**config.mk**
```make
export PLATFORM = ihp-sg13g2
export DESIGN_NAME = collision_scheduler
export DESIGN_NICKNAME = d
export VERILOG_FILES = /design/src/rtl/collision_scheduler.sv
export SDC_FILE = /design/constraint.sdc
export NUM_CORES = 1
export LEC_CHECK = 0
export ABC_CLOCK_PERIOD_IN_PS = 3380
export BUFFER_PORTS_ARGS = -buffer_cell sg13g2_buf_1
export CORE_MARGIN = 22
export CORE_UTILIZATION = 25
export CTS_CLUSTER_DIAMETER = 200
export DETAILED_ROUTE_END_ITERATION = 12
export GPL_ROUTABILITY_DRIVEN = 1
export PLACE_DENSITY = 0.49
export SLEW_MARGIN = 15
export SYNTH_ARGS = -nofsm -noshare
export SYNTH_HDL_FRONTEND = slang
export SYNTH_SLANG_ARGS = --single-unit
```
**constraint.sdc**
```tcl
create_clock -name Clk -period 3.38 [get_ports Clk]
set_input_delay 0.169 -clock Clk [delete_from_list [all_inputs] [get_ports Clk]]
set_output_delay 0.169 -clock Clk [all_outputs]
set_load 0.1 [all_outputs]
```
**src/rtl/collision_scheduler.sv**
```systemverilog
// Sweeps every unordered pair of active object slots through an external
// collision detector and queues each colliding pair in a small event FIFO.
module collision_scheduler #(
  parameter int N_OBJ      = 8,
  parameter int DET_LAT    = 1,
  parameter int FIFO_DEPTH = 4
) (
  input  logic                                       Clk,
  input  logic                                       Reset,
  input  logic                                       start,
  input  logic [N_OBJ-1:0]                           obj_active,
  output logic [$clog2(N_OBJ)-1:0]                   idx_a,
  output logic [$clog2(N_OBJ)-1:0]                   idx_b,
  input  logic                                       is_collision,
  output logic                                       busy,
  output logic                                       done,
  output logic [$clog2(N_OBJ*(N_OBJ-1)/2+1)-1:0]     coll_count,
  output logic                                       ev_valid,
  input  logic                                       ev_ready,
  output logic [$clog2(N_OBJ)-1:0]                   ev_a,
  output logic [$clog2(N_OBJ)-1:0]                   ev_b
);

  localparam int IW  = $clog2(N_OBJ);
  localparam int CCW = $clog2(N_OBJ*(N_OBJ-1)/2+1);
  localparam int PW  = (FIFO_DEPTH > 1) ? $clog2(FIFO_DEPTH) : 1;
  localparam int FCW = $clog2(FIFO_DEPTH+1);

  localparam logic [IW-1:0]  LAST_A    = IW'(N_OBJ-2);
  localparam logic [IW-1:0]  LAST_B    = IW'(N_OBJ-1);
  localparam logic [FCW-1:0] DEPTH_C   = FCW'(FIFO_DEPTH);
  localparam logic [PW-1:0]  LAST_PTR  = PW'(FIFO_DEPTH-1);
  localparam logic [2:0]     WAIT_INIT = 3'((DET_LAT > 0) ? DET_LAT-1 : 0);

  typedef enum logic [2:0] {
    IDLE,
    ISSUE,
    WAIT,
    CAPTURE,
    STALL,
    DONE
  } state_t;

  state_t state_q, state_d;

  logic [N_OBJ-1:0] mask_q, mask_d;
  logic [IW-1:0]    idx_a_q, idx_a_d;
  logic [IW-1:0]    idx_b_q, idx_b_d;
  logic [2:0]       wait_q, wait_d;
  logic [CCW-1:0]   coll_q, coll_d;

  logic [2*IW-1:0]  mem_q [FIFO_DEPTH];
  logic [2*IW-1:0]  mem_d [FIFO_DEPTH];
  logic [PW-1:0]    wr_q, wr_d;
  logic [PW-1:0]    rd_q, rd_d;
  logic [FCW-1:0]   cnt_q, cnt_d;

  logic pair_active;
  logic last_pair;
  logic pop;
  logic space;
  logic push;
  logic pair_done;
  logic accept;

  assign pair_active = mask_q[idx_a_q] & mask_q[idx_b_q];
  assign last_pair   = (idx_a_q == LAST_A) && (idx_b_q == LAST_B);
  assign pop         = (cnt_q != '0) && ev_ready;
  // A pop in the same cycle frees the slot, so a full FIFO can still accept.
  assign space       = (cnt_q < DEPTH_C) || pop;
  assign accept      = (state_q == IDLE) && start;

  always_ff @(posedge Clk or posedge Reset) begin
    if (Reset) begin
      state_q <= IDLE;
    end else begin
      state_q <= state_d;
    end
  end

  always_comb begin
    state_d   = state_q;
    push      = 1'b0;
    pair_done = 1'b0;
    unique case (state_q)
      IDLE: begin
        if (start) begin
          state_d = ISSUE;
        end
      end
      ISSUE: begin
        if (!pair_active) begin
          pair_done = 1'b1;
        end else if (DET_LAT == 0) begin
          state_d = CAPTURE;
        end else begin
          state_d = WAIT;
        end
      end
      WAIT: begin
        if (wait_q == '0) begin
          state_d = CAPTURE;
        end
      end
      CAPTURE: begin
        if (!is_collision) begin
          pair_done = 1'b1;
        end else if (space) begin
          push      = 1'b1;
          pair_done = 1'b1;
        end else begin
          state_d = STALL;
        end
      end
      STALL: begin
        if (space) begin
          push      = 1'b1;
          pair_done = 1'b1;
        end
      end
      DONE: begin
        state_d = IDLE;
      end
      default: begin
        state_d = IDLE;
      end
    endcase
    if (pair_done) begin
      state_d = last_pair ? DONE : ISSUE;
    end
  end

  always_comb begin
    busy = 1'b0;
    done = 1'b0;
    case (state_q)
      ISSUE, WAIT, CAPTURE, STALL: busy = 1'b1;
      DONE:                        done = 1'b1;
      default: ;
    endcase
  end

  // Pair walk: b runs up to the last slot, then a steps and b restarts at a+1.
  always_comb begin
    mask_d  = mask_q;
    idx_a_d = idx_a_q;
    idx_b_d = idx_b_q;
    coll_d  = coll_q;
    wait_d  = wait_q;
    if (accept) begin
      mask_d  = obj_active;
      coll_d  = '0;
      idx_a_d = '0;
      idx_b_d = IW'(1);
    end
    if (pair_done && !last_pair) begin
      if (idx_b_q == LAST_B) begin
        idx_a_d = idx_a_q + IW'(1);
        idx_b_d = idx_a_q + IW'(2);
      end else begin
        idx_b_d = idx_b_q + IW'(1);
      end
    end
    if (push) begin
      coll_d = coll_q + CCW'(1);
    end
    if (state_q == ISSUE) begin
      wait_d = WAIT_INIT;
    end else if ((state_q == WAIT) && (wait_q != '0)) begin
      wait_d = wait_q - 3'd1;
    end
  end

  always_comb begin
    mem_d = mem_q;
    wr_d  = wr_q;
    rd_d  = rd_q;
    cnt_d = cnt_q;
    if (push) begin
      mem_d[wr_q] = {idx_a_q, idx_b_q};
      wr_d        = (wr_q == LAST_PTR) ? '0 : wr_q + PW'(1);
    end
    if (pop) begin
      rd_d = (rd_q == LAST_PTR) ? '0 : rd_q + PW'(1);
    end
    case ({push, pop})
      2'b10:   cnt_d = cnt_q + FCW'(1);
      2'b01:   cnt_d = cnt_q - FCW'(1);
      default: ;
    endcase
  end

  always_ff @(posedge Clk or posedge Reset) begin
    if (Reset) begin
      mask_q  <= '0;
      idx_a_q <= '0;
      idx_b_q <= '0;
      wait_q  <= '0;
      coll_q  <= '0;
      wr_q    <= '0;
      rd_q    <= '0;
      cnt_q   <= '0;
      for (int i = 0; i < FIFO_DEPTH; i++) begin
        mem_q[i] <= '0;
      end
    end else begin
      mask_q  <= mask_d;
      idx_a_q <= idx_a_d;
      idx_b_q <= idx_b_d;
      wait_q  <= wait_d;
      coll_q  <= coll_d;
      wr_q    <= wr_d;
      rd_q    <= rd_d;
      cnt_q   <= cnt_d;
      mem_q   <= mem_d;
    end
  end

  assign idx_a        = idx_a_q;
  assign idx_b        = idx_b_q;
  assign coll_count   = coll_q;
  assign ev_valid     = (cnt_q != '0);
  assign {ev_a, ev_b} = mem_q[rd_q];

endmodule

```
==> impl_metrics.csv, run 1 <==
group,metric,value,unit
detailed_routing,metal2_length,4960,um
synthesis,syn-cell-area,0.00525,sq mm
critical_path,cp_max_fo,8,
sta,finalClockSkew,0.00327,ns
critical_path,critPathLaunchType,"flip-flop",
detailed_routing,ant_nets,0,
global_route,grt_overflow,0,
global_route,grt_max_degree,9,
sta,finalCritPeriodShare,0.470,
synthesis,ys_seq_elements,56,
pwr,finalPower,2.77,mW
synthesis,synth_top_area_frac,0.522,
sta,rsz0062_at_grt,"false",
clock_tree,clock_latency,0.18,ns
synthesis,synth_ff_type,"dfrbpq_1",
detailed_routing,dr.first_iter.drc_count,46,
floorplan,die_h,189,um
global_route,grtUsageTotal,0.0374,
pwr,intPower,1.83,mW
placement,portBuffers,32,
clock_tree,cts.path.max_buffers,2,
sta,holdWs,0.178,ns
pwr,clkPwrFrac,0.129,
placement,gp_congestion,0.492,
final_layout,stdcell_count,307,
clock_tree,cts_tree,"done",
critical_path,cp_slowest_stage_delay,0.45,ns
floorplan,core,0.0208,sq mm
sta,min_period,1.59,ns
placement,dpl_worst_slack,1.79,ns
detailed_routing,drtPass1Iterations,4,
floorplan,initial_core_util,0.253,
sta,maxSlewViolCount,0,
placement,place_area,0.00544,sq mm
sta,hold_violations,0,
clock_tree,cts_sinks,56,
pwr,p_leak,968,nW
final_layout,syn_to_final_growth,7.60,%
min_path,min_path_type,"in2reg",
sta,fin_ws,1.79,ns
synthesis,yosysMostFrequentCell,"dfrbpq_1",
global_route,antenna_found_initial,0,
final_layout,multi_input_area,0.00226,sq mm
run_status,outcome,"completed",
floorplan,tap-cell-count,0,
clock_tree,hold_buffers,0,
placement,dp_hpwl,7290,um
synthesis,synth_area_leader_cell,"dfrbpq_1",
sta,worst_slew_pin_slew,0.486,ns
critical_path,worst_path_max_delay_cell,"nand3b_1",
sta,fin_tns_setup,0,ns
sta,drv_fanout,0,
pwr,combPwrFrac,0.369,
final_layout,layout.area.seq,0.00274,sq mm
global_route,grt_pass1_wl,14900,um
floorplan,rows,38,
run,cap_violations,0,
critical_path,required,3.44,ns
sta,max_slew_margin,0.806,
min_path,worstHoldStart,"obj_active[7]",
synthesis,ys_top_cells_by_count,"dfrbpq_1, mux2_1, o21ai_1",
final_layout,num-fill-cells,1390,
synthesis,ys_warn_count,1,
clock_tree,clockRootBuffer,"buf_8",
final_layout,antennaDiodeCount,0,
detailed_routing,wire_per_inst,31.0,um
synthesis,yosysSeqAreaShare,0.522,
pwr,pwr_density_cell,490,mW/mm^2
sta,setup_viol,0,
detailed_routing,wl_metal3,4500,um
final_layout,drive_above_1_share,0.0554,
critical_path,cp.buffers_inverters,2,
critical_path,endpoint_kind,"flip-flop",
floorplan,die-area,0.0357,sq mm
critical_path,startpoint,"state_q[0]",
placement,place_inst,298,
clock_tree,h-tree-depth,3,
synthesis,synth_cells,262,
pwr,irDropWorstVdd,2.68,mV
critical_path,cp_data_arrival_time,1.65,ns
detailed_routing,wirelength,9520,um
sta,fmax,629,MHz
final_layout,final_cell_area,0.00565,sq mm
pwr,switching_share,0.338,
clock_tree,postCtsSetupRepairBufs,0,
pwr,power.share.sequential,0.502,
detailed_routing,vias_per_cell,6.48,
final_layout,nNetsFinal,322,
critical_path,reg2reg_from,"state_q[0]",
synthesis,syn_avg_cell_area,20.0,sq um
floorplan,die_w,189,um
critical_path,path_delay_family,"simple AND/OR/NAND/NOR gates",
synthesis,syn_nets,275,
synthesis,yosys-top-cells-area,"dfrbpq_1, mux2_1, mux4_1, o21ai_1, nor2_1",
critical_path,crit_type,"reg2reg",
synthesis,ys_types,33,
clock_tree,cts_resized,0,
final_layout,final_util,0.272,
detailed_routing,route.metal4.wl,57,um
detailed_routing,vias,1989,
clock_tree,cts_buffers,9,
global_route,grt_pass1_vias,2176,
critical_path,worstPathCellList,"buf_1 -> nor2_1 -> nand3b_1 -> inv_1 -> nor2_1 -> o21ai_1 -> o21ai_1",
pwr,p_sw,0.935,mW
floorplan,io_pins,33,
clock_tree,path_clk_slew,0.03,ns
detailed_routing,drc,0,
==> kinds of logic after synthesis <==
| logic type | Yosys count | synth area share |
|---|---|---|
| simple gates | 80 | 0.136 |
| flops | 56 | 0.522 |
| mux | 48 | 0.189 |
| compound gates | 42 | 0.0801 |
| buf+inv | 27 | 0.0477 |
| xor+xnor | 9 | 0.0249 |
==> worst register-to-register path: stages (launching register included) <==
cell and delay [ns]:
dfrbpq_1 0.19, buf_1 0.14, nor2_1 0.16, nand3b_1 0.45
inv_1 0.27, nor2_1 0.10, o21ai_1 0.10, o21ai_1 0.05
==> cell usage in the layout, fill, tap and decap left out <==
cell	instances
xor2_1	1
nor2b_2	1
nand3b_1	3
nand2_2	1
a21oi_2	2
nand2_1	15
nand4_1	1
inv_1	11
inv_2	1
nor2b_1	4
nor2_1	18
nor2_2	1
mux4_1	6
dfrbpq_1	56
a221oi_1	3
and2_1	11
a21o_1	3
or2_1	3
a22oi_1	1
nor4_1	1
nor4_2	2
a21oi_1	9
nor3_1	8
nand3_1	6
or3_1	1
buf_8	9
mux2_1	42
nand2b_1	4
xnor2_1	8
o21ai_1	24
buf_1	51
==> worst paths after layout <==
path                                 end  slack (ns)  depth (start not counted)
min reg2reg                    wait_q[2]        0.29                          2
min in group asynchronous       mem_q[0]        0.38                          2
max                        coll_count[1]        1.79                          7
min                            mask_q[7]        0.18                          2
max reg2reg                coll_count[1]        1.79                          7
max in group asynchronous      mask_q[5]        2.24                          5
==> sequential cells by signal (all words and copies together), names as in the netlist <==
name        count
wr_q            2
mask_q          8
coll_count      5
idx_b           3
rd_q            2
mem_q          24
state_q         3
wait_q          3
idx_a           3
cnt_q           3
==> final cells by class <==
class,instances,area share
clock buffers,9,0.0376
inverters,12,0.0119
repair buffers,51,0.0655
flip-flops and latches,56,0.485
multi-input cells,179,0.400
==> layer usage <==
layer | part of all wire | GRT usage
Metal5 | 0 | 0
Metal4 | 0.0060 | 0
Metal3 | 0.47 | 0.0628
Metal2 | 0.52 | 0.0899
==> power by group through the flow <==
stage          Clock [mW]  Combinational, mW  Sequential, mW
4_1_cts             0.368               1.04            1.40
5_1_grt             0.390               1.10            1.41
2_1_floorplan           0              0.819            1.44
3_3_place_gp            0               1.03            1.40
3_5_place_dp            0               1.03            1.41
6_report            0.356               1.02            1.39
Note: power is estimated with default switching activity, not from simulation.
==> run 2: changes to the inputs <==
ABC_CLOCK_PERIOD_IN_PS = 1500   (was 3380)
clock period = 1.5 ns   (was 3.38 ns; I/O delays follow)
==> run 2 against run 1 <==
Critical path depth is 1 lower. Via count stayed put. Sequential cell count unchanged. Combinational power rose by 130%. Non-clock buffer count rose by 5. Count of clock-buffer cells in the layout increased by 6. Worst setup slack worse by 1.6 ns. Largest cell class unchanged. Critical path type unchanged. Clock skew shrank 0.00094 ns. Clock power increased by 140%. Routed wire length fell by 3.8%. Maximum frequency grew 21%.
==> impl_metrics.csv, run 2 (synthesis gave the netlist of run 1 again) <==
group,metric,value,unit
global_route,grt_pass1_vias,2201,
detailed_routing,wire_per_inst,28.8,um
global_route,grt_pass1_wl,14500,um
floorplan,rows,38,
detailed_routing,dr.first_iter.drc_count,39,
pwr,irDropWorstVdd,6.27,mV
pwr,pwr_density_cell,1100,mW/mm^2
final_layout,layout_commonest_cell,"buf_1",
final_layout,final_cell_area,0.00574,sq mm
clock_tree,cts.path.max_buffers,2,
floorplan,io_pins,33,
final_layout,nNetsFinal,327,
clock_tree,cts_resized,0,
sta,fin_tns_setup,0,ns
final_layout,mostFrequentLayoutCells,"buf_1, dfrbpq_1, mux2_1, o21ai_1, nor2_1",
floorplan,initial_core_util,0.253,
critical_path,cp_max_fo,7,
detailed_routing,wl_metal3,4350,um
final_layout,regMostFlops,"mem_q",
pwr,p_leak,959,nW
sta,fmax,760,MHz
final_layout,antennaDiodeCount,0,
clock_tree,path_clk_slew,0.03,ns
clock_tree,h-tree-depth,3,
floorplan,die_h,189,um
global_route,grtUsageTotal,0.0362,
placement,gp_congestion,0.492,
run_status,outcome,"completed",
sta,setup_viol,0,
sta,finalClockSkew,0.00233,ns
global_route,antenna_found_initial,0,
global_route,grt_max_degree,9,
clock_tree,clock_latency,0.17,ns
critical_path,endpoint_kind,"flip-flop",
placement,dp_hpwl,7090,um
clock_tree,clockRootBuffer,"buf_8",
clock_tree,cts_buffers,9,
detailed_routing,ant_nets,0,
clock_tree,cts_tree,"done",
clock_tree,cts_sinks,56,
floorplan,die_w,189,um
detailed_routing,metal2_length,4780,um
detailed_routing,vias,1989,
min_path,min_path_type,"in2reg",
placement,portBuffers,32,
clock_tree,postCtsSetupRepairBufs,0,
clock_tree,hold_buffers,0,
detailed_routing,drtPass1Iterations,4,
detailed_routing,wirelength,9150,um
floorplan,die-area,0.0357,sq mm
detailed_routing,route.metal4.wl,25,um
critical_path,required,1.56,ns
sta,rsz0062_at_grt,"false",
placement,place_area,0.00549,sq mm
critical_path,crit_type,"reg2reg",
sta,worst_slew_pin_slew,0.444,ns
sta,finalCritPeriodShare,0.877,
critical_path,cp_data_arrival_time,1.37,ns
critical_path,critPathLaunchType,"flip-flop",
critical_path,reg2regPathDepth,6,
min_path,hold_depth,2,
final_layout,syn_to_final_growth,9.36,%
global_route,grt_overflow,0,
sta,maxSlewViolCount,0,
pwr,finalPower,6.29,mW
sta,max_slew_margin,0.823,
detailed_routing,drc,0,
floorplan,core,0.0208,sq mm
sta,drv_fanout,0,
detailed_routing,vias_per_cell,6.25,
floorplan,tap-cell-count,0,
final_layout,largest_register_ffs,24,
sta,hold_violations,0,
sta,min_period,1.32,ns
run,cap_violations,0,
final_layout,drive_above_1_share,0.0755,
-- run 2: cell count changes in the layout (fill, tap and decap cells not counted), sizes merged --
cell,previous run,this run
buf,60,71
-- run 2: stage by stage --
stage / setup WS [ns] / util / instances / hold WS [ns]
after floorplan: 0.0150 / - / 262 / 0.198
after global placement: 0.208 / 0.264 / 303 / 0.267
after detailed placement: 0.203 / 0.264 / 303 / 0.267
after CTS: 0.189 / 0.277 / 318 / 0.0714
after global routing: 0.0563 / 0.277 / 318 / 0.0692
final: 0.184 / 0.277 / 318 / 0.0881
-- run 2: metal layers --
layer	GRT usage	part of all wire
Metal4	0	0.0027
Metal2	0.0834	0.52
Metal5	0	0
Metal3	0.0632	0.48
-- run 2: worst max-delay path: stages (launching register included) --
cell,delay (ns)
dfrbpq_1,0.21
nor2b_1,0.22
and2_1,0.14
o21ai_1,0.18
buf_1,0.14
o21ai_1,0.13
mux2_1,0.18
-- run 2: final timing paths --
kind                                from  slack [ns]       endpoint
max in group asynchronous          Reset        0.83  coll_count[1]
min in group asynchronous          Reset        0.29       cnt_q[2]
hold / removal             obj_active[3]        0.09      mask_q[3]
hold reg to reg                wait_q[2]        0.29      wait_q[2]
setup reg to reg                cnt_q[2]        0.18       idx_a[2]
setup / recovery                cnt_q[2]        0.18       idx_a[2]
-- run 2: area by class of cell --
class                   instances  area [sq um]
repair buffers                 56           415
flip-flops and latches         56          2750
multi-input cells             179          2260
clock buffers                  15           256
fillers                      1414         15000
inverters                      12          67.1
-- run 2: where the power goes --
part	switching, mW	internal (mW)	total (mW)
sequential	0.352	2.79	3.14
clock	0.361	0.487	0.849
combinational	1.38	0.919	2.30
total	2.09	4.19	6.29
==> run 3: changes to the inputs <==
ABC_CLOCK_PERIOD_IN_PS = 1200   (was 1500)
PLACE_DENSITY = 0.5   (was 0.49)
clock period = 1.2 ns   (was 1.5 ns; I/O delays follow)
==> run 3 against run 2 <==
The run now ends with setup timing unresolved. Die area unchanged. Sequential cell count unchanged. Routed wire length grew 5.0%. Clock power up 28%. Largest power group unchanged.
==> impl_metrics.csv, run 3 (synthesis gave the netlist of run 1 again) <==
group,metric,value,unit
sta,hold_violations,0,
critical_path,crit_type,"reg2reg",
final_layout,mostFrequentLayoutCells,"buf_1, dfrbpq_1, mux2_1, o21ai_1, nor2_1",
final_layout,syn_to_final_growth,18.6,%
detailed_routing,wirelength,9610,um
critical_path,critPathLaunchType,"flip-flop",
run,cap_violations,0,
floorplan,die_w,189,um
detailed_routing,metal2_length,5180,um
placement,gp_congestion,0.490,
pwr,irDropWorstVdd,13.4,mV
sta,drv_fanout,0,
critical_path,path_depth,7,
clock_tree,path_clk_slew,0.03,ns
sta,fin_ws,-0.0107,ns
sta,maxSlewViolCount,0,
global_route,grt_max_degree,9,
pwr,power.share.sequential,0.462,
min_path,worstHoldStart,"obj_active[6]",
pwr,p_sw,2.77,mW
clock_tree,cts_buffers,9,
sta,fin_tns_setup,-0.0107,ns
floorplan,core,0.0208,sq mm
pwr,combPwrFrac,0.409,
clock_tree,cts_sinks,56,
floorplan,die-area,0.0357,sq mm
sta,finalClockSkew,0.00421,ns
detailed_routing,dr.first_iter.drc_count,55,
clock_tree,cts.path.max_buffers,2,
critical_path,worst_path_max_delay_cell,"dfrbpq_2",
final_layout,layout.area.seq,0.00276,sq mm
critical_path,worstPathCellList,"mux2_1 -> nor2_1 -> nor4_2 -> a21oi_2 -> buf_2 -> o21ai_1 -> a221oi_1",
critical_path,path_delay_family,"compound AO/OA/AOI/OAI gates",
global_route,grtUsageTotal,0.0372,
critical_path,reg2regPathDepth,7,
critical_path,cp_max_fo,6,
min_path,min_path_type,"in2reg",
placement,dp_hpwl,7460,um
sta,rsz0062_at_grt,"true",
critical_path,endpoint_kind,"flip-flop",
clock_tree,h-tree-depth,3,
placement,place_inst,327,
pwr,p_leak,937,nW
floorplan,initial_core_util,0.253,
floorplan,die_h,189,um
pwr,pwr_density_cell,1350,mW/mm^2
detailed_routing,vias,2092,
sta,setup_viol,1,
global_route,antenna_found_initial,0,
final_layout,stdcell_count,351,
critical_path,cp.buffers_inverters,1,
detailed_routing,wire_per_inst,27.4,um
sta,min_period,1.21,ns
final_layout,regMostFlops,"mem_q",
critical_path,cp_slowest_stage_delay,0.22,ns
detailed_routing,drtPass1Iterations,4,
final_layout,largest_register_ffs,24,
detailed_routing,vias_per_cell,5.96,
min_path,hold_path_end,"mask_q[6]",
floorplan,tap-cell-count,0,
pwr,finalPower,8.42,mW
global_route,grt_overflow,0,
detailed_routing,drc,0,
detailed_routing,wl_metal3,4380,um
final_layout,antennaDiodeCount,0,
global_route,grt_pass1_vias,2291,
critical_path,required,1.24,ns
sta,finalCritPeriodShare,1.01,
floorplan,rows,38,
final_layout,num-fill-cells,1393,
floorplan,io_pins,33,
final_layout,nNetsFinal,359,
sta,fmax,826,MHz
final_layout,drive_above_1_share,0.168,
run_status,outcome,"finished, violations left",
run_status,violations,"setup timing",
final_layout,layout_commonest_cell,"buf_1",
sta,worst_slew_pin_slew,0.428,ns
placement,portBuffers,32,
pwr,intPower,5.65,mW
clock_tree,clockRootBuffer,"buf_8",
sta,max_slew_margin,0.829,
critical_path,cp_data_arrival_time,1.25,ns
min_path,hold_depth,2,
pwr,clkPwrFrac,0.129,
global_route,grt_pass1_wl,14900,um
critical_path,rrSetupSlack,-0.01,ns
final_layout,multi_input_area,0.00232,sq mm
clock_tree,clock_latency,0.18,ns
critical_path,r2r-end,"idx_b[1]",
clock_tree,hold_buffers,0,
clock_tree,cts_tree,"done",
detailed_routing,ant_nets,0,
detailed_routing,route.metal4.wl,44,um
critical_path,reg2reg_from,"idx_a[0]",
pwr,switching_share,0.329,
[run 3: changes by cell type in the layout (fill, tap and decap cells not counted), sizes merged]
cell and change:
buf +33
[run 3: layout make-up]
cell class	instances	share of cell area
Multi-Input combinational cell	179	0.372
Clock buffer	16	0.0422
Timing Repair Buffer	88	0.132
Sequential cell	56	0.443
Inverter	12	0.0111
[run 3: worst max-delay path by stage]
| stage | endpoint | start | slack, ns |
|---|---|---|---|
| 5_1_grt | idx_b[1] | idx_a[0] | -0.09 |
| 4_1_cts | idx_b[0] | idx_b[0] | 0.0005 |
| 3_5_place_dp | idx_b[1] | idx_b[0] | 0.006 |
| 2_1_floorplan | idx_a[2] | idx_a[0] | -0.13 |
| 6_report | idx_b[1] | idx_a[0] | -0.01 |
| 3_3_place_gp | idx_a[0] | idx_b[0] | 0.01 |
[run 3: what timing repair did]
| action | in CTS | in global routing |
|---|---|---|
| gates resized for setup | 0 | 15 |
| endpoints found under the setup margin | 3 | 33 |
| pin swaps | 2 | 12 |
| setup buffers | 1 | 7 |
[run 3: metrics by stage]
step                       util  hold slack, ns  area, sq um  setup WS [ns]
final                     0.300          0.0671         6230        -0.0107
after global routing      0.300          0.0486         6230        -0.0948
after CTS                 0.294          0.0527         6110       0.000545
after detailed placement  0.281           0.252         5840        0.00619
after global placement    0.281           0.251         5840         0.0103
after floorplan               -           0.183         5270         -0.135
[run 3: routing by layer]
layer,share of wire,track usage
Metal4,0.0046,0.000376
Metal5,0,0
Metal2,0.54,0.0903
Metal3,0.46,0.0612
[run 3: worst reg2reg max path: cells and delay by family, from the launching register on]
| kind | cells | stage delay [ns] |
|---|---|---|
| compound gates | 3 | 0.36 |
| flops | 1 | 0.22 |
| simple gates | 2 | 0.19 |
| mux | 1 | 0.18 |
| buf+inv | 1 | 0.12 |
[run 3: power groups by stage]
stage	combinational, mW	clock (mW)	sequential (mW)
6_report	3.44	1.09	3.89
4_1_cts	3.35	1.11	3.90
3_5_place_dp	3.33	0	3.92
3_3_place_gp	3.31	0	3.91
5_1_grt	3.69	1.18	3.97
2_1_floorplan	2.31	0	4.08
